This design was run with a modified .lib file in place of the original IHP SG13G2 PDK's. Gate delays, capacitances and power were changed (see the excerpt below), so these are not the results of the original IHP SG13G2. The PDK's .lef, .gds and wire RC files are unchanged.

==> config.mk <==
export PLATFORM = ihp-sg13g2
export DESIGN_NAME = hazard_ctrl
export DESIGN_NICKNAME = d
export VERILOG_FILES = /design/src/rtl/arm_pkg.sv /design/src/rtl/sat_counter.sv /design/src/rtl/hazard_ctrl.sv
export SDC_FILE = /design/constraint.sdc
export NUM_CORES = 1
export LEC_CHECK = 0
export BUFFER_PORTS_ARGS = -buffer_cell sg13g2_buf_4
export CAP_MARGIN = 20
export CORE_ASPECT_RATIO = 1.75
export CORE_UTILIZATION = 45
export CTS_CLUSTER_DIAMETER = 50
export DETAILED_ROUTE_END_ITERATION = 7
export LIB_FILES = /design/modified/sg13g2_stdcell_typ_1p20V_25C.lib
export MAX_ROUTING_LAYER = Metal4
export PLACE_DENSITY_LB_ADDON = 0.25
export SETUP_SLACK_MARGIN = 0.3
export SYNTH_ARGS = -nofsm -noshare
export SYNTH_HDL_FRONTEND = slang
export SYNTH_SLANG_ARGS = --single-unit
==> constraint.sdc <==
create_clock -name clk -period 3.25 [get_ports clk]
set_input_delay 0.325 -clock clk [delete_from_list [all_inputs] [get_ports clk]]
set_output_delay 0.325 -clock clk [all_outputs]
set_load 0.01 [all_outputs]
==> src/rtl/arm_pkg.sv <==
// Shared core definitions: register index width and the hazard shadow-slot payload.
package arm_pkg;

  localparam int unsigned REG_ADDR_W = 4;

  typedef struct packed {
    logic                  valid;
    logic                  wb_en;
    logic                  mem_r;
    logic [REG_ADDR_W-1:0] dest;
  } slot_t;

  localparam slot_t BUBBLE = '0;

endpackage

==> src/rtl/sat_counter.sv <==
// Saturating up-counter: increments on inc unless hold is set, sticks at all-ones.
module sat_counter #(
  parameter int unsigned W = 16
) (
  input  logic         clk,
  input  logic         rst,
  input  logic         inc,
  input  logic         hold,
  output logic [W-1:0] count
);

  logic [W-1:0] count_q;
  logic [W-1:0] count_d;

  always_comb begin
    count_d = count_q;
    if (!hold && inc && (count_q != {W{1'b1}})) begin
      count_d = count_q + W'(1);
    end
  end

  always_ff @(posedge clk or posedge rst) begin
    if (rst) begin
      count_q <= '0;
    end else begin
      count_q <= count_d;
    end
  end

  assign count = count_q;

endmodule

==> src/rtl/hazard_ctrl.sv <==
// Pipeline hazard/flush/freeze controller with EXE/MEM shadow slots and perf counters.
// Define HAZARD_FORWARDING_EN when the EX forwarding unit exists (only load-use stalls).
module hazard_ctrl
  import arm_pkg::*;
#(
  parameter int unsigned CNT_W = 16
) (
  input  logic                  clk,
  input  logic                  rst,
  input  logic [REG_ADDR_W-1:0] src1,
  input  logic [REG_ADDR_W-1:0] src2,
  input  logic                  Two_src,
  input  logic                  id_valid,
  input  logic                  id_wb_en,
  input  logic                  id_mem_r_en,
  input  logic [REG_ADDR_W-1:0] id_dest,
  input  logic                  branch_taken,
  input  logic                  mem_ready,
  output logic                  hazard,
  output logic                  flush,
  output logic                  freeze,
  output logic [CNT_W-1:0]      stall_count,
  output logic [CNT_W-1:0]      flush_count
);

  slot_t exe_q, exe_d;
  slot_t mem_q, mem_d;

  logic m1_exe, m2_exe, m1_mem, m2_mem;
  logic dep;

  assign freeze = !mem_ready;
  assign flush  = branch_taken;

  // Source-vs-producer compares; WB needs none since the regfile writes first half-cycle.
  always_comb begin
    m1_exe = exe_q.valid && exe_q.wb_en && (exe_q.dest == src1);
    m2_exe = Two_src && exe_q.valid && exe_q.wb_en && (exe_q.dest == src2);
    m1_mem = mem_q.valid && mem_q.wb_en && (mem_q.dest == src1);
    m2_mem = Two_src && mem_q.valid && mem_q.wb_en && (mem_q.dest == src2);
`ifdef HAZARD_FORWARDING_EN
    dep = exe_q.mem_r && (m1_exe || m2_exe);
`else
    dep = m1_exe || m2_exe || m1_mem || m2_mem;
`endif
    hazard = id_valid && !branch_taken && !freeze && dep;
  end

  // Slot advance: frozen holds everything, otherwise EXE shifts to MEM and ID (or a bubble) enters EXE.
  always_comb begin
    exe_d = exe_q;
    mem_d = mem_q;
    if (!freeze) begin
      mem_d = exe_q;
      if (flush || hazard || !id_valid) begin
        exe_d = BUBBLE;
      end else begin
        exe_d = '{valid: 1'b1, wb_en: id_wb_en, mem_r: id_mem_r_en, dest: id_dest};
      end
    end
  end

  always_ff @(posedge clk or posedge rst) begin
    if (rst) begin
      exe_q <= BUBBLE;
      mem_q <= BUBBLE;
    end else begin
      exe_q <= exe_d;
      mem_q <= mem_d;
    end
  end

  // The load flag is only consumed by the forwarding build; MEM's copy only by bookkeeping.
  logic unused_slot_bits;
  assign unused_slot_bits = ^{exe_q.mem_r, mem_q};

  sat_counter #(.W(CNT_W)) u_stall_cnt (
    .clk   (clk),
    .rst   (rst),
    .inc   (hazard),
    .hold  (freeze),
    .count (stall_count)
  );

  sat_counter #(.W(CNT_W)) u_flush_cnt (
    .clk   (clk),
    .rst   (rst),
    .inc   (flush),
    .hold  (freeze),
    .count (flush_count)
  );

endmodule

==> ihp-sg13g2_excerpts/config.mk <==
# Excerpt of ihp-sg13g2/config.mk
# The design's config.mk overrides what is set with ?=.
export DONT_USE_CELLS += \
sg13g2_lgcp_1 \
sg13g2_sighold \
sg13g2_slgcp_1 \
sg13g2_dfrbp_2
export CORE_MARGIN ?= 17.5
export PLACE_DENSITY ?= 0.65
export MIN_ROUTING_LAYER    ?= Metal2
export MAX_ROUTING_LAYER    ?= Metal5
==> ihp-sg13g2_excerpts/tech.lef <==
# Excerpt of ihp-sg13g2/lef/sg13g2_tech.lef
LAYER Metal2
  TYPE ROUTING ;
  DIRECTION VERTICAL ;
  PITCH 0.48 ;
  WIDTH 0.20 ;
END Metal2
LAYER Metal3
  TYPE ROUTING ;
  DIRECTION HORIZONTAL ;
  PITCH 0.42 ;
  WIDTH 0.20 ;
END Metal3
LAYER Metal4
  TYPE ROUTING ;
  DIRECTION VERTICAL ;
  PITCH 0.48 ;
  WIDTH 0.20 ;
END Metal4
LAYER Metal5
  TYPE ROUTING ;
  DIRECTION HORIZONTAL ;
  PITCH 0.42 ;
  WIDTH 0.20 ;
END Metal5
# Excerpt of ihp-sg13g2/lef/sg13g2_stdcell.lef
SITE CoreSite
  CLASS CORE ;
  SIZE 0.48 BY 3.78 ;
END CoreSite
==> ihp-sg13g2_excerpts/setRC.tcl <==
# Excerpt of ihp-sg13g2/setRC.tcl
# kohm/um and pF/um, for estimates until the routed wires are extracted.
set_layer_rc -layer Metal2 -resistance 2.53519E-03 -capacitance 1.69121E-04
set_layer_rc -layer Metal3 -resistance 1.54329E-03 -capacitance 1.82832E-04
set_layer_rc -layer Metal4 -resistance 6.31424E-04 -capacitance 1.66454E-04
set_layer_rc -layer Metal5 -resistance 6.84051E-04 -capacitance 8.57431E-05
set_wire_rc -signal -resistance 2.07259E-03 -capacitance 1.73072E-04
set_wire_rc -clock -resistance 2.48603E-03 -capacitance 1.44812E-04
==> ihp-sg13g2_excerpts/modified/cells.lib <==
/* Modified .lib (not the original IHP SG13G2 values) */
/* An excerpt, not the whole library; the values are the modified ones that the flow read. Cells:
   for some kinds of gate, the type with the most instances after synthesis of the first run. Some
   cells of the worst setup path after layout of the first run are included. Delay tables are given
   for some arcs of that path, cut to the rows and columns near its slews and loads. Of an arc's
   conditions, only those that set its delay on the path are kept. The other tables are samples, cut
   to their first index points. Other cells, attributes and tables are omitted. */
/* /design/modified/sg13g2_stdcell_typ_1p20V_25C.lib (modified) */
library (sg13g2_stdcell_typ_1p20V_25C) {
  delay_model : table_lookup;
  capacitive_load_unit (1,pf);
  leakage_power_unit : "1pW";
  time_unit : "1ns";
  voltage_unit : "1V";
  nom_voltage : 1.2;
  power_lut_template (POWER_7x7ds1) {
    variable_1 : input_transition_time;
    variable_2 : total_output_net_capacitance;
  }
  lu_table_template (TIMING_DELAY_7x7ds1) {
    variable_1 : input_net_transition;
    variable_2 : total_output_net_capacitance;
  }
  power_lut_template (passive_POWER_7x1ds1) {
    variable_1 : input_transition_time;
  }
  cell (sg13g2_a21o_1) {
    area : 12.7008;
    cell_leakage_power : 121.888;
    pin (X) {
      direction : "output";
      function : "((A1*A2)+B1)";
      timing () {
        related_pin : "A1";
        timing_sense : positive_unate;
        timing_type : combinational;
        cell_rise (TIMING_DELAY_7x7ds1) {
          index_1 ("0.0186, 0.0966");
          index_2 ("0.001, 0.0234");
          values ( \
            "0.0823841, 0.154489", \
            "0.118976, 0.191208" \
          );
        }
      }
    }
    pin (A1) {
      direction : "input";
      capacitance : 0.00277193;
      rise_capacitance : 0.00276418;
      fall_capacitance : 0.00277969;
    }
    pin (A2) {
      direction : "input";
      capacitance : 0.00286349;
      rise_capacitance : 0.00290842;
      fall_capacitance : 0.00281855;
    }
    pin (B1) {
      direction : "input";
      capacitance : 0.00268426;
      rise_capacitance : 0.00274988;
      fall_capacitance : 0.00261866;
    }
  }
  cell (sg13g2_and2_1) {
    area : 9.072;
    cell_leakage_power : 82.566;
    pin (X) {
      direction : "output";
      function : "(A*B)";
      timing () {
        related_pin : "A";
        timing_sense : positive_unate;
        timing_type : combinational;
        cell_rise (TIMING_DELAY_7x7ds1) {
          index_1 ("0.0186, 0.0966, 0.174");
          index_2 ("0.001, 0.0234");
          values ( \
            "0.102098, 0.208026", \
            "0.15167, 0.259097", \
            "0.184201, 0.2929" \
          );
        }
      }
    }
    pin (A) {
      direction : "input";
      capacitance : 0.00261884;
      rise_capacitance : 0.0026207;
      fall_capacitance : 0.00261696;
    }
    pin (B) {
      direction : "input";
      capacitance : 0.0026122;
      rise_capacitance : 0.00266718;
      fall_capacitance : 0.00255722;
    }
  }
  cell (sg13g2_buf_1) {
    area : 7.2576;
    cell_leakage_power : 58.468;
    pin (X) {
      direction : "output";
      function : "A";
      timing () {
        related_pin : "A";
        timing_sense : positive_unate;
        timing_type : combinational;
        cell_rise (TIMING_DELAY_7x7ds1) {
          index_1 ("0.0186, 0.0966");
          index_2 ("0.001, 0.0234, 0.039");
          values ( \
            "0.0849885, 0.197189, 0.271704", \
            "0.141886, 0.25518, 0.329816" \
          );
        }
      }
    }
    pin (A) {
      direction : "input";
      capacitance : 0.00271607;
      rise_capacitance : 0.00275128;
      fall_capacitance : 0.00268086;
    }
  }
  cell (sg13g2_dfrbpq_1) {
    area : 48.9888;
    cell_leakage_power : 469.675;
    pin (Q) {
      direction : "output";
      function : "IQ";
      timing () {
        related_pin : "CLK";
        timing_sense : non_unate;
        timing_type : rising_edge;
        cell_rise (TIMING_DELAY_7x7ds1) {
          index_1 ("0.0186, 0.0966");
          index_2 ("0.0234, 0.039");
          values ( \
            "0.234849, 0.280764", \
            "0.275284, 0.321322" \
          );
        }
      }
    }
    pin (CLK) {
      direction : "input";
      capacitance : 0.00318513;
      rise_capacitance : 0.00341475;
      fall_capacitance : 0.00291724;
      internal_power () {
        rise_power (passive_POWER_7x1ds1) {
          index_1 ("0.0186, 0.0966");
          values ( \
            "0.0082851, 0.00799537" \
          );
        }
      }
    }
    pin (D) {
      direction : "input";
      capacitance : 0.00163256;
      rise_capacitance : 0.00162096;
      fall_capacitance : 0.00164418;
    }
    pin (RESET_B) {
      direction : "input";
      capacitance : 0.00584966;
      rise_capacitance : 0.00586108;
      fall_capacitance : 0.00584014;
    }
    ff (IQ,IQN) {
      clear : "RESET_B'";
      clocked_on : "CLK";
      next_state : "D";
    }
  }
  cell (sg13g2_inv_1) {
    area : 5.4432;
    cell_leakage_power : 67.4134;
    pin (Y) {
      direction : "output";
      function : "!(A)";
      timing () {
        related_pin : "A";
        timing_sense : negative_unate;
        timing_type : combinational;
        cell_rise (TIMING_DELAY_7x7ds1) {
          index_1 ("0.0186, 0.0966");
          index_2 ("0.001, 0.0234");
          values ( \
            "0.031464, 0.129892", \
            "0.0609451, 0.19489" \
          );
        }
      }
    }
    pin (A) {
      direction : "input";
      capacitance : 0.0031542;
      rise_capacitance : 0.00321112;
      fall_capacitance : 0.00309728;
    }
  }
  cell (sg13g2_mux2_1) {
    area : 18.144;
    cell_leakage_power : 211.852;
    pin (X) {
      direction : "output";
      function : "(!S*A0)+(S*A1)";
      timing () {
        related_pin : "A0";
        timing_sense : positive_unate;
        timing_type : combinational;
        cell_rise (TIMING_DELAY_7x7ds1) {
          index_1 ("0.0186, 0.0966");
          index_2 ("0.001, 0.0234");
          values ( \
            "0.087094, 0.164946", \
            "0.126244, 0.204463" \
          );
        }
      }
      internal_power () {
        related_pin : "S";
        rise_power (POWER_7x7ds1) {
          index_1 ("0.0186, 0.0966, 0.174");
          index_2 ("0.001, 0.0234");
          values ( \
            "0.00880447, 0.00917365", \
            "0.00871587, 0.00906633", \
            "0.0086856, 0.00896739" \
          );
        }
      }
    }
    pin (A0) {
      direction : "input";
      capacitance : 0.00417083;
      rise_capacitance : 0.00423451;
      fall_capacitance : 0.00410712;
    }
    pin (A1) {
      direction : "input";
      capacitance : 0.00432692;
      rise_capacitance : 0.00439035;
      fall_capacitance : 0.00426348;
    }
    pin (S) {
      direction : "input";
      capacitance : 0.00757546;
      rise_capacitance : 0.00764488;
      fall_capacitance : 0.00750604;
    }
  }
  cell (sg13g2_nand3_1) {
    area : 9.072;
    cell_leakage_power : 77.5945;
    pin (Y) {
      direction : "output";
      function : "!(A*B*C)";
      timing () {
        related_pin : "A";
        timing_sense : negative_unate;
        timing_type : combinational;
        cell_fall (TIMING_DELAY_7x7ds1) {
          index_1 ("0.0186, 0.0966, 0.174");
          index_2 ("0.001, 0.0234");
          values ( \
            "0.0773161, 0.317228", \
            "0.12218, 0.382063", \
            "0.150714, 0.444099" \
          );
        }
      }
      timing () {
        related_pin : "C";
        timing_sense : negative_unate;
        timing_type : combinational;
        cell_fall (TIMING_DELAY_7x7ds1) {
          index_1 ("0.174, 0.3294");
          index_2 ("0.001, 0.0234");
          values ( \
            "0.175805, 0.440322", \
            "0.216918, 0.519955" \
          );
        }
      }
    }
    pin (A) {
      direction : "input";
      capacitance : 0.00290857;
      rise_capacitance : 0.0029449;
      fall_capacitance : 0.00287224;
    }
    pin (B) {
      direction : "input";
      capacitance : 0.00303958;
      rise_capacitance : 0.00314606;
      fall_capacitance : 0.00293311;
    }
    pin (C) {
      direction : "input";
      capacitance : 0.00300896;
      rise_capacitance : 0.00313125;
      fall_capacitance : 0.00288667;
    }
  }
  cell (sg13g2_nor2b_1) {
    area : 9.072;
    cell_leakage_power : 127.653;
    pin (Y) {
      direction : "output";
      function : "!(A+!B_N)";
    }
    pin (A) {
      direction : "input";
      capacitance : 0.00388823;
      rise_capacitance : 0.00398652;
      fall_capacitance : 0.00378994;
    }
    pin (B_N) {
      direction : "input";
      capacitance : 0.00301369;
      rise_capacitance : 0.00305385;
      fall_capacitance : 0.00297353;
    }
  }
  cell (sg13g2_nor3_2) {
    area : 16.3296;
    pin (Y) {
      direction : "output";
      function : "!(A+B+C)";
      timing () {
        related_pin : "C";
        timing_sense : negative_unate;
        timing_type : combinational;
        cell_rise (TIMING_DELAY_7x7ds1) {
          index_1 ("0.3294, 0.6408");
          index_2 ("0.001, 0.0468");
          values ( \
            "0.139574, 0.503291", \
            "0.177806, 0.634376" \
          );
        }
      }
    }
    pin (A) {
      direction : "input";
      capacitance : 0.00766039;
      rise_capacitance : 0.0075729;
      fall_capacitance : 0.00774788;
    }
    pin (B) {
      direction : "input";
      capacitance : 0.00764989;
      rise_capacitance : 0.0076477;
      fall_capacitance : 0.00765208;
    }
    pin (C) {
      direction : "input";
      capacitance : 0.00741056;
      rise_capacitance : 0.00763839;
      fall_capacitance : 0.00718272;
    }
  }
  cell (sg13g2_o21ai_1) {
    area : 9.072;
    cell_leakage_power : 108.91;
    pin (Y) {
      direction : "output";
      function : "!((A1+A2)*B1)";
      timing () {
        related_pin : "A1";
        timing_sense : negative_unate;
        timing_type : combinational;
        cell_rise (TIMING_DELAY_7x7ds1) {
          index_1 ("0.0186, 0.0966");
          index_2 ("0.001, 0.0234, 0.039");
          values ( \
            "0.0808782, 0.270589, 0.400491", \
            "0.115371, 0.309799, 0.440043" \
          );
        }
      }
    }
    pin (A1) {
      direction : "input";
      capacitance : 0.00428187;
      rise_capacitance : 0.00439951;
      fall_capacitance : 0.00416423;
    }
    pin (A2) {
      direction : "input";
      capacitance : 0.00424256;
      rise_capacitance : 0.00447998;
      fall_capacitance : 0.00400515;
    }
    pin (B1) {
      direction : "input";
      capacitance : 0.00407623;
      rise_capacitance : 0.00419052;
      fall_capacitance : 0.00396194;
    }
  }
  cell (sg13g2_or2_1) {
    area : 9.072;
    cell_leakage_power : 62.0433;
    pin (X) {
      direction : "output";
      function : "(A+B)";
      timing () {
        related_pin : "A";
        timing_sense : positive_unate;
        timing_type : combinational;
        cell_rise (TIMING_DELAY_7x7ds1) {
          index_1 ("0.0186, 0.0966, 0.174");
          index_2 ("0.001, 0.0234, 0.039");
          values ( \
            "0.079477, 0.172501, 0.233741", \
            "0.131878, 0.225639, 0.286955", \
            "0.165671, 0.260658, 0.321916" \
          );
        }
      }
    }
    pin (A) {
      direction : "input";
      capacitance : 0.00269094;
      rise_capacitance : 0.00268064;
      fall_capacitance : 0.00270123;
    }
    pin (B) {
      direction : "input";
      capacitance : 0.00250386;
      rise_capacitance : 0.00256037;
      fall_capacitance : 0.00244734;
    }
  }
  cell (sg13g2_xnor2_1) {
    area : 14.5152;
    cell_leakage_power : 118.808;
    pin (Y) {
      direction : "output";
      function : "!(A^B)";
      timing () {
        related_pin : "B";
        timing_sense : positive_unate;
        timing_type : combinational;
        when : "A";
        cell_fall (TIMING_DELAY_7x7ds1) {
          index_1 ("0.174, 0.3294");
          index_2 ("0.001, 0.0234");
          values ( \
            "0.130985, 0.230546", \
            "0.162283, 0.264615" \
          );
        }
      }
      internal_power () {
        related_pin : "B";
        rise_power (POWER_7x7ds1) {
          index_1 ("0.0186, 0.0966, 0.174");
          index_2 ("0.001, 0.0234");
          values ( \
            "0.00859103, 0.00855533", \
            "0.00822687, 0.00839713", \
            "0.00823289, 0.00841218" \
          );
        }
      }
    }
    pin (A) {
      direction : "input";
      capacitance : 0.00736454;
      rise_capacitance : 0.00740802;
      fall_capacitance : 0.00732107;
    }
    pin (B) {
      direction : "input";
      capacitance : 0.00666569;
      rise_capacitance : 0.00669359;
      fall_capacitance : 0.00663778;
    }
  }
}
Results with the modified .lib:
Use of the excerpt's cells after synthesis of the first run
cells by type
  library cell      number  area (µm²)
  dfrbpq_1          44      2,155.5
  xnor2_1           21      304.8
  nand3_1           13      117.9
  mux2_1            9       163.3
  and2_1            8       72.6
  a21o_1            7       88.9
  nor2b_1           6       54.4
  inv_1             5       27.2
  nor3_2            3       49.0
  buf_1             3       21.8
  o21ai_1           1       9.1
  or2_1             1       9.1
  other types (13)  78      841.8
  total             199     3,915.4

Worst setup path after layout of the first run, arc by arc
With extracted wires. A load is pins plus wire; the timer also models wire resistance, so a delay can differ from the table's value at that load.

launch
  kind = register -> register
  launch clock arrival = 0.4493 ns

arc by arc
  library cell  arc       edges         wire delay to the input (ns)  slew at the input (ns)  fanout  load capacitance (pF)  cell delay (ns)
  dfrbpq_1      CLK to Q  rise to rise  0.0000                        0.0818                  5       0.0290                 0.2838
  nand3_1       A to Y    rise to fall  0.0005                        0.1307                  3       0.0200                 0.3682
  nor3_2        A to Y    fall to rise  0.0002                        0.3431                  4       0.0185                 0.2966
  nand4_1       D to Y    rise to fall  0.0003                        0.2260                  3       0.0218                 0.5522
  nor3_2        C to Y    fall to rise  0.0001                        0.4844                  4       0.0215                 0.3421
  nand3_1       C to Y    rise to fall  0.0004                        0.3045                  1       0.0074                 0.2946
  xnor2_1       B to Y    fall to fall  0.0001                        0.1857                  1       0.0033                 0.1435

end of the path
  arrival time = 2.7318 ns
  required time = 3.5848 ns
  path slack = 0.8529 ns

Results with the modified .lib:
==> impl_table.tex, run 1 <==
\begin{tabular}{lr}
\hline
Metric & Value \\
\hline
\multicolumn{2}{l}{\textbf{Clock network}} \\
\quad Number of levels in the clock H-tree & 3 \\
\quad Clock Sink Count & 44 \\
\quad Clock latency reported for the late side of the worst-skew pair & 0.45 ns \\
\quad Number of cells upsized or downsized after cts & 0 \\
\quad CTS tree & built \\
\quad CTS Hold Buffers Added & 0 \\
\quad Clock root buffer master & buf\_4 \\
\quad Buffer count from post-CTS setup fixing & 0 \\
\quad Clock-pin slew of the registers on the worst-case setup and hold paths & 0.08 ns \\
\quad Total CTS buffers & 9 \\
\quad Deepest clock path buffer count & 2 \\
\multicolumn{2}{l}{\textbf{Logic synthesis}} \\
\quad Synth warn & 1 \\
\quad Netlist Area Pre-Place & 3920 sq um \\
\quad Number of flip-flops and latches in the synthesized netlist & 44 \\
\quad Synthesized netlist net count & 219 \\
\quad Dominant cells by area after synthesis & dfrbpq\_1, xnor2\_1, xor2\_1, mux2\_1, nand3\_1 \\
\quad Largest area contributor in the synthesized netlist & dfrbpq\_1 \\
\quad Share of the synthesized area in the top cell type & 55.1\% \\
\quad Cells after synthesis & 199 \\
\quad Number of distinct library cell variants in the gate-level netlist after synthesis & 25 \\
\quad Avg Cell Area, Syn & 19.7 sq um \\
\quad Sequential element share of the synthesized area & 55.1\% \\
\multicolumn{2}{l}{\textbf{Placed design}} \\
\quad PortBufs & 53 \\
\quad Estimated wirelength of the detail-placed design & 5.47 mm \\
\quad Number of cells in the design after placement & 259 \\
\quad Post-placement worst setup slack & 0.873 ns \\
\quad RePlAce Congestion & 0.645 \\
\multicolumn{2}{l}{\textbf{STA}} \\
\quad Crit path setup slack, layout & 0.853 ns \\
\quad Maximum clock frequency & 417 MHz \\
\quad RSZ-0062 raised after global routing & false \\
\quad Slew Limit Fails & 0 \\
\quad Relative max-transition margin & 77.9\% \\
\quad Crit share post-route & 73.8\% \\
\quad Final Hold Vio Count & 0 \\
\quad Number of failing setup endpoints in the final timing report & 0 \\
\quad Minimum hold slack & 0.0970 ns \\
\quad Min cycle time layout & 2.40 ns \\
\quad Pin slew with the least headroom to its limit & 0.553 ns \\
\quad Final-layout setup total negative slack & 0 ns \\
\quad Max-fanout violation count & 0 \\
\quad Clock Skews & 0.00651 ns \\
\multicolumn{2}{l}{\textbf{Critical path}} \\
\quad Critical Setup Path Class & flop to flop \\
\quad Arrival time of the worst setup path & 2.73 ns \\
\quad Setup crit end kind & flop \\
\quad Critical path startpoint category & flop \\
\quad Endpoint required time on the critical path & 3.58 ns \\
\quad Worst reg2reg path startpoint & u\_flush\_cnt.count[2]\$\_DFFE\_PP0P\_ \\
\quad Launch point of the critical path & u\_flush\_cnt.count[2]\$\_DFFE\_PP0P\_ \\
\quad CP Max Fanout & 5 \\
\quad Flop2flop setup slack & 0.85 ns \\
\multicolumn{2}{l}{\textbf{Floorplanning}} \\
\quad Die W & 106 microns \\
\quad Core footprint & 8480 sq um \\
\quad Total I/O pin count & 55 \\
\quad Die height & 158 microns \\
\quad Full die area & 16700 sq um \\
\quad Inserted tap cell count & 0 \\
\quad Cell Rows & 32 \\
\quad Starting density of the core & 46.2\% \\
\multicolumn{2}{l}{\textbf{Global routing}} \\
\quad Global route total overflow & 0 \\
\quad Pin count of the biggest net entering global routing & 9 \\
\quad Global-route wire length before repair & 10.7 mm \\
\quad Initial antenna violation count & 0 \\
\quad Total Routing Usage GR & 8.45\% \\
\quad Vias in the first global route & 1636 \\
\multicolumn{2}{l}{\textbf{Drt}} \\
\quad Initial DRT Pass Iterations & 4 \\
\quad DR WL/cell & 24.8 microns \\
\quad Final antenna-violating net count & 0 \\
\quad Residual DRC count & 0 \\
\quad Post-Route WL & 6.75 mm \\
\quad Total via count in the routed design & 1590 \\
\quad Post-detailed-route via-to-cell ratio & 5.85 \\
\quad First-iteration detailed-routing DRC count & 41 \\
\multicolumn{2}{l}{\textbf{Layout}} \\
\quad Number of nets in the final layout & 290 \\
\quad Number of non-filler instances in the completed layout & 272 \\
\quad Layout Area Growth over Synthesis & 24.7\% \\
\quad Share of cells above drive strength 1 & 24.3\% \\
\quad Ant diodes & 0 \\
\quad Count of fill cells added during filler insertion & 471 \\
\multicolumn{2}{l}{\textbf{Pwr}} \\
\quad Total power per unit cell area & 191 nW/um\^{}2 \\
\quad Leak Pwr & 263 nW \\
\quad Largest vdd supply drop & 1.71 mV \\
\multicolumn{2}{l}{\textbf{Worst hold path}} \\
\quad Min-Delay Path Class & primary input to flop \\
\quad Hold\_sp & id\_dest[0] \\
\multicolumn{2}{l}{\textbf{Status}} \\
\quad Outcome & completed \\
\multicolumn{2}{l}{\textbf{Flow run}} \\
\quad Maximum Capacitance Violations & 0 \\
\hline
\end{tabular}
final timing paths:
kind / to / cells after the start
worst max-delay path: u_flush_cnt.count[12]$_DFFE_PP0P_ / 6
worst min-delay path: exe_q[0]$_DFFE_PP0P_ / 2
worst max register to register: u_flush_cnt.count[12]$_DFFE_PP0P_ / 6
worst min register to register: u_flush_cnt.count[5]$_DFFE_PP0P_ / 1
max in group asynchronous: u_flush_cnt.count[8]$_DFFE_PP0P_ / 4
min in group asynchronous: u_flush_cnt.count[1]$_DFFE_PP0P_ / 2
where the power goes:
group | switching [mW] | internal [mW]
combinational | 0.0516 | 0.0589
sequential | 0.0391 | 0.583
clock | 0.127 | 0.0715
final cells by class:
cell class	count	area (sq um)	share of cell area (%)
timing repair buffer	65	856	17.5
clock buffer	9	131	2.67
clock inverter	4	21.8	0.446
inverter	5	27.2	0.557
sequential	44	2160	44.1
multi-input combinational	145	1690	34.7
sequential cells by signal (all words and copies together) (netlist names):
name	count
u_stall_cnt.count	16
exe_q	6
u_flush_cnt.count	16
mem_q	6
routing by layer:
layer / global-route usage (%) / routed length, microns / vias up / part of all wire, %
Metal1: - / - / 871 / -
Metal2: 17.1 / 3980 / 711 / 59
Metal3: 8.30 / 2720 / 8 / 40
Metal4: 0 / 52 / 0 / 0.77
Metal5: - / 0 / - / 0
cells in the final DEF, fill, tap and decap left out, types with 7 or more instances in the layout:
cell type	n
and2_1	8
dfrbpq_1	44
inv_1	9
xor2_1	18
a21oi_1	7
xnor2_1	21
nand2_1	11
buf_4	62
nand4_1	10
mux2_1	9
nand3_1	13
a21o_1	7
buf_1	12
per-stage QoR:
step / power [mW] / util (%) / instance area, sq um
global route: 0.973 / 57.6 / 4880
detailed placement: 0.748 / 55.8 / 4730
global placement: 0.746 / 55.8 / 4730
finish: 0.932 / 57.6 / 4880
CTS: 0.942 / 57.6 / 4880
floorplan: 0.686 / - / 3920
Yosys cell counts (all sizes together):
library cell / n
dfrbpq: 44
xnor2: 21
xor2: 18
nand3: 13
nand2: 12
nand4: 10
mux2: 9
and2: 8
nor3: 8
a21o: 7
a21oi: 7
and3: 6
nand2b: 6
nor2b: 6
buf: 5
inv: 5
nor2: 5
and4: 3
a22oi: 2
nor4: 2
o21ai: 1
or2: 1
worst max-delay path, cell delays in order (launching register included):
cell,delay [ns]
dfrbpq_1,0.28
nand3_1,0.37
nor3_2,0.30
nand4_1,0.55
nor3_2,0.34
nand3_1,0.29
xnor2_1,0.14
cell families (layout without fill, tap and decap cells):
family | Yosys count | in the layout | synth area share, %
compound gates | 17 | 17 | 4.68
buf+inv | 10 | 83 | 1.71
mux | 9 | 9 | 4.17
simple gates | 80 | 80 | 19.9
xor+xnor | 39 | 39 | 14.5
flops | 44 | 44 | 55.1
(Power assumes the default switching activity.)
==> run 2, diff against run 1 <==
clock period = 2 ns   (was 3.25 ns; I/O delays follow)
Results with the modified .lib:
==> run 2 against run 1 <==
Sequential cell count unchanged. First-iteration DRC count up 130%. Core utilization up 8.4 points. Worst hold slack about the same. Non-clock buffer count up 49. Largest cell class unchanged. Via count up 11%. Critical endpoint is now hazard. Highest routed layer unchanged. Sequential share of layout area down 4.9 points. Worst setup slack worse by 0.74 ns. Combinational power up 130%.
==> impl_table.tex, run 2 (synthesis results as in run 1) <==
\begin{tabular}{lr}
\hline
Metric & Value \\
\hline
\multicolumn{2}{l}{\textbf{Drt}} \\
\quad First-iteration detailed-routing DRC count & 96 (was 41) \\
\quad DR WL/cell & 23.6 microns (was 24.8 microns) \\
\quad Post-detailed-route via-to-cell ratio & 5.44 (was 5.85) \\
\quad Initial DRT Pass Iterations & 4 (unchanged) \\
\quad Total via count in the routed design & 1764 (was 1590) \\
\quad Routed length on Metal2 & 4.78 mm (was 3.98 mm) \\
\quad Residual DRC count & 0 (unchanged) \\
\quad Post-Route WL & 7.64 mm (was 6.75 mm) \\
\quad Routed length on Metal4 & 220 microns (was 52 microns) \\
\quad Final antenna-violating net count & 0 (unchanged) \\
\quad Length of routed Metal3 wiring & 2.65 mm (was 2.72 mm) \\
\multicolumn{2}{l}{\textbf{STA}} \\
\quad RSZ-0062 raised after global routing & true (was false) \\
\quad Number of failing setup endpoints in the final timing report & 0 (unchanged) \\
\quad Final Hold Vio Count & 0 (unchanged) \\
\quad Maximum clock frequency & 530 MHz \\
\quad Relative max-transition margin & 83.3\% (was 77.9\%) \\
\quad Max-fanout violation count & 0 (unchanged) \\
\quad Crit share post-route & 94.3\% \\
\quad Min cycle time layout & 1.89 ns \\
\quad Clock Skews & 0.0136 ns (was 0.00651 ns) \\
\quad Slew Limit Fails & 0 (unchanged) \\
\quad Pin slew with the least headroom to its limit & 0.418 ns (was 0.553 ns) \\
\quad Crit path setup slack, layout & 0.113 ns (was 0.853 ns) \\
\multicolumn{2}{l}{\textbf{Layout}} \\
\quad Finished layout cell area & 5590 sq um (was 4880 sq um) \\
\quad Layout Area Growth over Synthesis & 42.9\% (was 24.7\%) \\
\quad Share of the core filled with cells in the final layout & 66.0\% (was 57.6\%) \\
\quad Share of cells above drive strength 1 & 37.3\% (was 24.3\%) \\
\quad Ant diodes & 0 (unchanged) \\
\quad Highest-count cells in the layout ignoring fill and taps & buf\_4, buf\_1, dfrbpq\_1 (was buf\_4, dfrbpq\_1, xnor2\_1) \\
\quad Number of nets in the final layout & 339 (was 290) \\
\quad Most frequent standard cell in the layout excluding fill and tap cells & buf\_4 (unchanged) \\
\multicolumn{2}{l}{\textbf{Flow run}} \\
\quad Maximum Capacitance Violations & 0 (unchanged) \\
\multicolumn{2}{l}{\textbf{Pwr}} \\
\quad Largest vdd supply drop & 2.62 mV (was 1.71 mV) \\
\quad Flop pwr share & 61.7\% (was 66.8\%) \\
\quad Proportion of power drawn by the clock network & 22.0\% (was 21.4\%) \\
\quad Leak Pwr & 221 nW (was 263 nW) \\
\quad Combinational Power Share & 16.3\% (was 11.9\%) \\
\quad Net Sw Power & 0.394 mW (was 0.218 mW) \\
\quad Power Total & 1.59 mW (was 0.932 mW) \\
\quad Internal cell power & 1.20 mW (was 0.713 mW) \\
\quad Total power per unit cell area & 285 nW/um\^{}2 (was 191 nW/um\^{}2) \\
\quad Switching Fraction & 24.7\% (was 23.4\%) \\
\multicolumn{2}{l}{\textbf{Clock network}} \\
\quad Clock latency reported for the late side of the worst-skew pair & 0.46 ns (was 0.45 ns) \\
\quad Clock root buffer master & buf\_4 (unchanged) \\
\quad Clock Sink Count & 44 (unchanged) \\
\quad Number of levels in the clock H-tree & 3 (unchanged) \\
\quad Total CTS buffers & 9 (unchanged) \\
\quad CTS tree & built (unchanged) \\
\quad Deepest clock path buffer count & 2 (unchanged) \\
\quad Clock-pin slew of the registers on the worst-case setup and hold paths & 0.09 ns (was 0.08 ns) \\
\multicolumn{2}{l}{\textbf{Global routing}} \\
\quad Total Routing Usage GR & 9.49\% (was 8.45\%) \\
\quad Global route total overflow & 0 (unchanged) \\
\quad Initial antenna violation count & 0 (unchanged) \\
\quad Vias in the first global route & 1827 (was 1636) \\
\quad Pin count of the biggest net entering global routing & 9 (unchanged) \\
\quad Global-route wire length before repair & 12.1 mm (was 10.7 mm) \\
\multicolumn{2}{l}{\textbf{Critical path}} \\
\quad CP Max Fanout & 3 (was 5) \\
\quad Critical path startpoint category & flop (unchanged) \\
\quad Crit path buf inv count & 2 (was 0) \\
\quad Critical Setup Path Class & flop to output pin (was flop to flop) \\
\quad Slowest cell on crit path & dfrbpq\_1 (was nand4\_1) \\
\quad Chain of cells forming the critical path & and3\_1, and3\_1, a22oi\_1, a21oi\_2, buf\_8, buf\_8 (was nand3\_1, nor3\_2, nand4\_1, nor3\_2, nand3\_1, xnor2\_1) \\
\quad Setup crit end kind & output pin (was flop) \\
\quad Endpoint required time on the critical path & 1.80 ns (was 3.58 ns) \\
\quad Arrival time of the worst setup path & 1.69 ns (was 2.73 ns) \\
\quad Top delay family on crit path & simple AND/OR/NAND/NOR gates (unchanged) \\
\quad Largest stage delay on the critical path & 0.23 ns (was 0.55 ns) \\
\multicolumn{2}{l}{\textbf{Placed design}} \\
\quad Estimated wirelength of the detail-placed design & 5.48 mm (was 5.47 mm) \\
\quad Post-placement worst setup slack & -0.000698 ns (was 0.873 ns) \\
\quad PortBufs & 53 (unchanged) \\
\quad Total cell area at the placement stage & 4910 sq um (was 4730 sq um) \\
\quad RePlAce Congestion & 0.647 (was 0.645) \\
\multicolumn{2}{l}{\textbf{Floorplanning}} \\
\quad Die W & 106 microns (unchanged) \\
\quad Inserted tap cell count & 0 (unchanged) \\
\quad Core footprint & 8480 sq um (unchanged) \\
\quad Full die area & 16700 sq um (unchanged) \\
\quad Starting density of the core & 46.2\% (unchanged) \\
\quad Die height & 158 microns (unchanged) \\
\quad Cell Rows & 32 (unchanged) \\
\quad Total I/O pin count & 55 (unchanged) \\
\multicolumn{2}{l}{\textbf{Status}} \\
\quad Outcome & completed (unchanged) \\
\multicolumn{2}{l}{\textbf{Worst hold path}} \\
\quad Min-Delay Path Class & primary input to asynchronous set/reset pin (was primary input to flop) \\
\hline
\end{tabular}
## run 2: final cells by class
cell class / instances / area [sq um]
Fill cell: 424 / 2880
Sequential cell: 44 / 2190
Multi-Input combinational cell: 145 / 1790
Timing Repair Buffer: 114 / 1410
Clock buffer: 12 / 152
Inverter: 5 / 29.0
Clock inverter: 4 / 21.8
## run 2: power by group through the flow
stage	clock network [mW]	registers, mW	logic, mW
2_1_floorplan	0	1.03	0.0894
3_3_place_gp	0	1.00	0.232
3_5_place_dp	0	1.01	0.235
4_1_cts	0.357	0.983	0.259
5_1_grt	0.394	0.989	0.283
6_report	0.350	0.983	0.260
## run 2: worst paths after layout
kind                                                          end  cells past startpoint  slack, ns                        startpoint
worst max-delay path                                       hazard                      6       0.11              mem_q[6]$_DFFE_PP0P_
worst min-delay path             u_flush_cnt.count[8]$_DFFE_PP0P_                      2        0.1                               rst
worst max register to register   u_stall_cnt.count[7]$_DFFE_PP0P_                      7       0.14  u_stall_cnt.count[1]$_DFFE_PP0P_
worst min register to register   u_stall_cnt.count[8]$_DFFE_PP0P_                      1       0.33  u_stall_cnt.count[8]$_DFFE_PP0P_
max in group asynchronous       u_flush_cnt.count[14]$_DFFE_PP0P_                      4       1.25                               rst
min in group clk                             exe_q[6]$_DFFE_PP0P_                      4       0.26                          id_valid
## run 2: stage by stage
step | hold WS, ns | TNS (ns) | cells
floorplan | 0.292 | -0.0262 | 199
global placement | 0.290 | 0 | 277
detailed placement | 0.295 | -0.000698 | 277
CTS | 0.113 | 0 | 319
global route | 0.0850 | -0.137 | 324
finish | 0.0967 | 0 | 324
## run 2: repair_timing
| action | in CTS | in global routing |
|---|---|---|
| pin swaps | 28 | 29 |
| endpoints found under the setup margin | 31 | 39 |
| hold endpoints to repair | 5 | 0 |
| gates resized for setup | 34 | 11 |
| setup buffers | 21 | 5 |
| hold buffers | 5 | 0 |
## run 2: routing by layer
layer / GRT usage (%) / part of all wire (%) / up-vias
Metal1: - / - / 970
Metal2: 20.4 / 62 / 752
Metal3: 8.23 / 35 / 42
Metal4: 0.294 / 2.9 / 0
Metal5: - / 0 / -
==> run 3, diff against run 2 <==
SETUP_SLACK_MARGIN = unset   (was 0.3)
Results with the modified .lib:
==> run 3 against run 2 <==
Critical path depth increased by 1. Critical path type is now flop to flop. Via count decreased by 5.0%. Largest cell class unchanged. First-iteration DRC count is 30% lower.
==> impl_table.tex, run 3 (synthesis results as in run 1) <==
\begin{tabular}{lr}
\hline
Metric & Value \\
\hline
\multicolumn{2}{l}{\textbf{Layout}} \\
\quad Ant diodes & 0 (unchanged) \\
\quad Area occupied by registers & 2180 sq um (was 2190 sq um) \\
\quad Share of the core filled with cells in the final layout & 61.8\% (was 66.0\%) \\
\quad Number of nets in the final layout & 314 (was 339) \\
\quad Count of fill cells added during filler insertion & 441 (was 424) \\
\quad Share of cells above drive strength 1 & 31.4\% (was 37.3\%) \\
\quad Footprint of the multi-input gates & 1730 sq um (was 1790 sq um) \\
\quad Highest-count cells in the layout ignoring fill and taps & buf\_4, dfrbpq\_1, buf\_1 (was buf\_4, buf\_1, dfrbpq\_1) \\
\quad Layout Area Growth over Synthesis & 33.8\% (was 42.9\%) \\
\quad Most frequent standard cell in the layout excluding fill and tap cells & buf\_4 (unchanged) \\
\multicolumn{2}{l}{\textbf{Pwr}} \\
\quad Total power per unit cell area & 300 nW/um\^{}2 (was 285 nW/um\^{}2) \\
\quad Largest vdd supply drop & 2.03 mV (was 2.62 mV) \\
\quad Power Total & 1.57 mW (was 1.59 mW) \\
\quad Leak Pwr & 243 nW (was 221 nW) \\
\multicolumn{2}{l}{\textbf{Clock network}} \\
\quad Deepest clock path buffer count & 2 (unchanged) \\
\quad Clock latency reported for the late side of the worst-skew pair & 0.45 ns (was 0.46 ns) \\
\quad Total CTS buffers & 9 (unchanged) \\
\quad CTS tree & built (unchanged) \\
\quad Clock root buffer master & buf\_4 (unchanged) \\
\quad Number of levels in the clock H-tree & 3 (unchanged) \\
\quad Clock-pin slew of the registers on the worst-case setup and hold paths & 0.09 ns (about the same) \\
\quad Clock Sink Count & 44 (unchanged) \\
\multicolumn{2}{l}{\textbf{STA}} \\
\quad Crit share post-route & 96.0\% (was 94.3\%) \\
\quad Clock Skews & 0.00571 ns (was 0.0136 ns) \\
\quad Relative max-transition margin & 78.2\% (was 83.3\%) \\
\quad Final-layout setup total negative slack & 0 ns (unchanged) \\
\quad RSZ-0062 raised after global routing & true (unchanged) \\
\quad Number of failing setup endpoints in the final timing report & 0 (unchanged) \\
\quad Min cycle time layout & 1.92 ns (was 1.89 ns) \\
\quad Slew Limit Fails & 0 (unchanged) \\
\quad Final Hold Vio Count & 0 (unchanged) \\
\quad Pin slew with the least headroom to its limit & 0.548 ns (was 0.418 ns) \\
\quad Maximum clock frequency & 521 MHz (was 530 MHz) \\
\quad Max-fanout violation count & 0 (unchanged) \\
\multicolumn{2}{l}{\textbf{Status}} \\
\quad Outcome & completed (unchanged) \\
\multicolumn{2}{l}{\textbf{Worst hold path}} \\
\quad Min-Delay Path Class & primary input to flop (was primary input to asynchronous set/reset pin) \\
\multicolumn{2}{l}{\textbf{Critical path}} \\
\quad Library cell appearing most often on the critical path & nand4\_1 \\
\quad Top delay family on crit path & simple AND/OR/NAND/NOR gates (unchanged) \\
\quad Setup crit end kind & flop (was output pin) \\
\quad Critical Setup Path Class & flop to flop (was flop to output pin) \\
\quad CP Max Fanout & 4 (was 3) \\
\quad Arrival time of the worst setup path & 2.23 ns (was 1.69 ns) \\
\quad Slowest cell on crit path & nand4\_1 (was dfrbpq\_1) \\
\quad Chain of cells forming the critical path & nand3\_1, nor3\_2, buf\_1, nand4\_1, nor2b\_1, nand4\_1, xnor2\_1 (was and3\_1, and3\_1, a22oi\_1, a21oi\_2, buf\_8, buf\_8) \\
\quad Largest stage delay on the critical path & 0.32 ns (was 0.23 ns) \\
\quad Endpoint required time on the critical path & 2.31 ns (was 1.80 ns) \\
\quad Critical path startpoint category & flop (unchanged) \\
\quad Crit path buf inv count & 1 (was 2) \\
\multicolumn{2}{l}{\textbf{Drt}} \\
\quad Initial DRT Pass Iterations & 4 (unchanged) \\
\quad First-iteration detailed-routing DRC count & 67 (was 96) \\
\quad DR WL/cell & 23.0 microns (was 23.6 microns) \\
\quad Final antenna-violating net count & 0 (unchanged) \\
\quad Post-detailed-route via-to-cell ratio & 5.61 (was 5.44) \\
\quad Total via count in the routed design & 1676 (was 1764) \\
\quad Residual DRC count & 0 (unchanged) \\
\quad Post-Route WL & 6.87 mm (was 7.64 mm) \\
\multicolumn{2}{l}{\textbf{Floorplanning}} \\
\quad Inserted tap cell count & 0 (unchanged) \\
\quad Core footprint & 8480 sq um (unchanged) \\
\quad Starting density of the core & 46.2\% (unchanged) \\
\quad Die W & 106 microns (unchanged) \\
\quad Cell Rows & 32 (unchanged) \\
\quad Die height & 158 microns (unchanged) \\
\quad Total I/O pin count & 55 (unchanged) \\
\quad Full die area & 16700 sq um (unchanged) \\
\multicolumn{2}{l}{\textbf{Flow run}} \\
\quad Maximum Capacitance Violations & 0 (unchanged) \\
\multicolumn{2}{l}{\textbf{Global routing}} \\
\quad Global-route wire length before repair & 11.1 mm (was 12.1 mm) \\
\quad Initial antenna violation count & 0 (unchanged) \\
\quad Vias in the first global route & 1734 (was 1827) \\
\quad Total Routing Usage GR & 8.63\% (was 9.49\%) \\
\quad Pin count of the biggest net entering global routing & 9 (unchanged) \\
\quad Global route total overflow & 0 (unchanged) \\
\multicolumn{2}{l}{\textbf{Placed design}} \\
\quad PortBufs & 53 (unchanged) \\
\quad Estimated wirelength of the detail-placed design & 5.44 mm (was 5.48 mm) \\
\quad RePlAce Congestion & 0.694 (was 0.647) \\
\hline
\end{tabular}
## run 3: changes by cell type in the layout (fill, tap and decap cells not counted), moves of 2 or more
cell      delta
buf_1       -19
nor2_1       +3
and2_2       -2
buf_8        -6
and2_1       +2
nor3_1       +4
nand2_1      +4
nor3_2       -4
dfrbpq_1     +5
nand2_2      -4
nor2_2       -3
dfrbpq_2     -5
## run 3: repair_timing
action,in CTS,in global routing
setup buffers,1,8
gates cloned,0,0
pin swaps,4,15
endpoints found under the setup margin,4,25
hold endpoints to repair,5,0
hold buffers,5,0
gates resized for setup,4,17
## run 3: worst paths after layout
kind | from | endpoint | slack [ns] | cells after the start
setup / recovery | u_flush_cnt.count[1]$_DFFE_PP0P_ | u_flush_cnt.count[3]$_DFFE_PP0P_ | 0.08 | 7
hold / removal | mem_ready | exe_q[5]$_DFFE_PP0P_ | 0.09 | 3
setup reg to reg | u_flush_cnt.count[1]$_DFFE_PP0P_ | u_flush_cnt.count[3]$_DFFE_PP0P_ | 0.08 | 7
hold reg to reg | u_flush_cnt.count[4]$_DFFE_PP0P_ | u_flush_cnt.count[4]$_DFFE_PP0P_ | 0.32 | 1
max in group asynchronous | rst | u_stall_cnt.count[9]$_DFFE_PP0P_ | 1.11 | 4
min in group asynchronous | rst | u_flush_cnt.count[12]$_DFFE_PP0P_ | 0.45 | 3
## run 3: through the flow
stage	hold WS, ns	std cells	setup slack (ns)	cell area [sq um]
finish	0.0879	299	0.0790	5240
CTS	0.0715	291	0.00106	5110
global placement	0.296	269	0.0221	4830
detailed placement	0.299	269	0.0168	4830
floorplan	0.299	199	-0.0315	3920
global route	0.0642	299	-0.100	5240
## run 3: worst register-to-register path, stage by stage (launching register included)
cell	delay (ns)
dfrbpq_2	0.22
nand3_1	0.25
nor3_2	0.21
buf_1	0.24
nand4_1	0.32
nor2b_1	0.24
nand4_1	0.18
xnor2_1	0.12
## run 3: where the power goes
| part | switching (mW) | internal [mW] |
|---|---|---|
| Combinational | 0.122 | 0.109 |
| Sequential | 0.0376 | 0.955 |
| Clock | 0.221 | 0.127 |
| Total | 0.381 | 1.19 |
## run 3: cell type report
class                      count  share of cell area [%]
clock buffer                  12                    2.91
clock inverter                 4                   0.416
inverter                       5                   0.519
multi-input combinational    145                    33.0
sequential                    44                    41.7
timing repair buffer          89                    21.5
## run 3: layer usage
metal	up-vias	global-route usage, %	wire (microns)
Metal5	-	-	0
Metal4	0	0.0588	109
Metal3	30	8.48	2760
Metal2	725	17.4	4000
Metal1	921	-	-
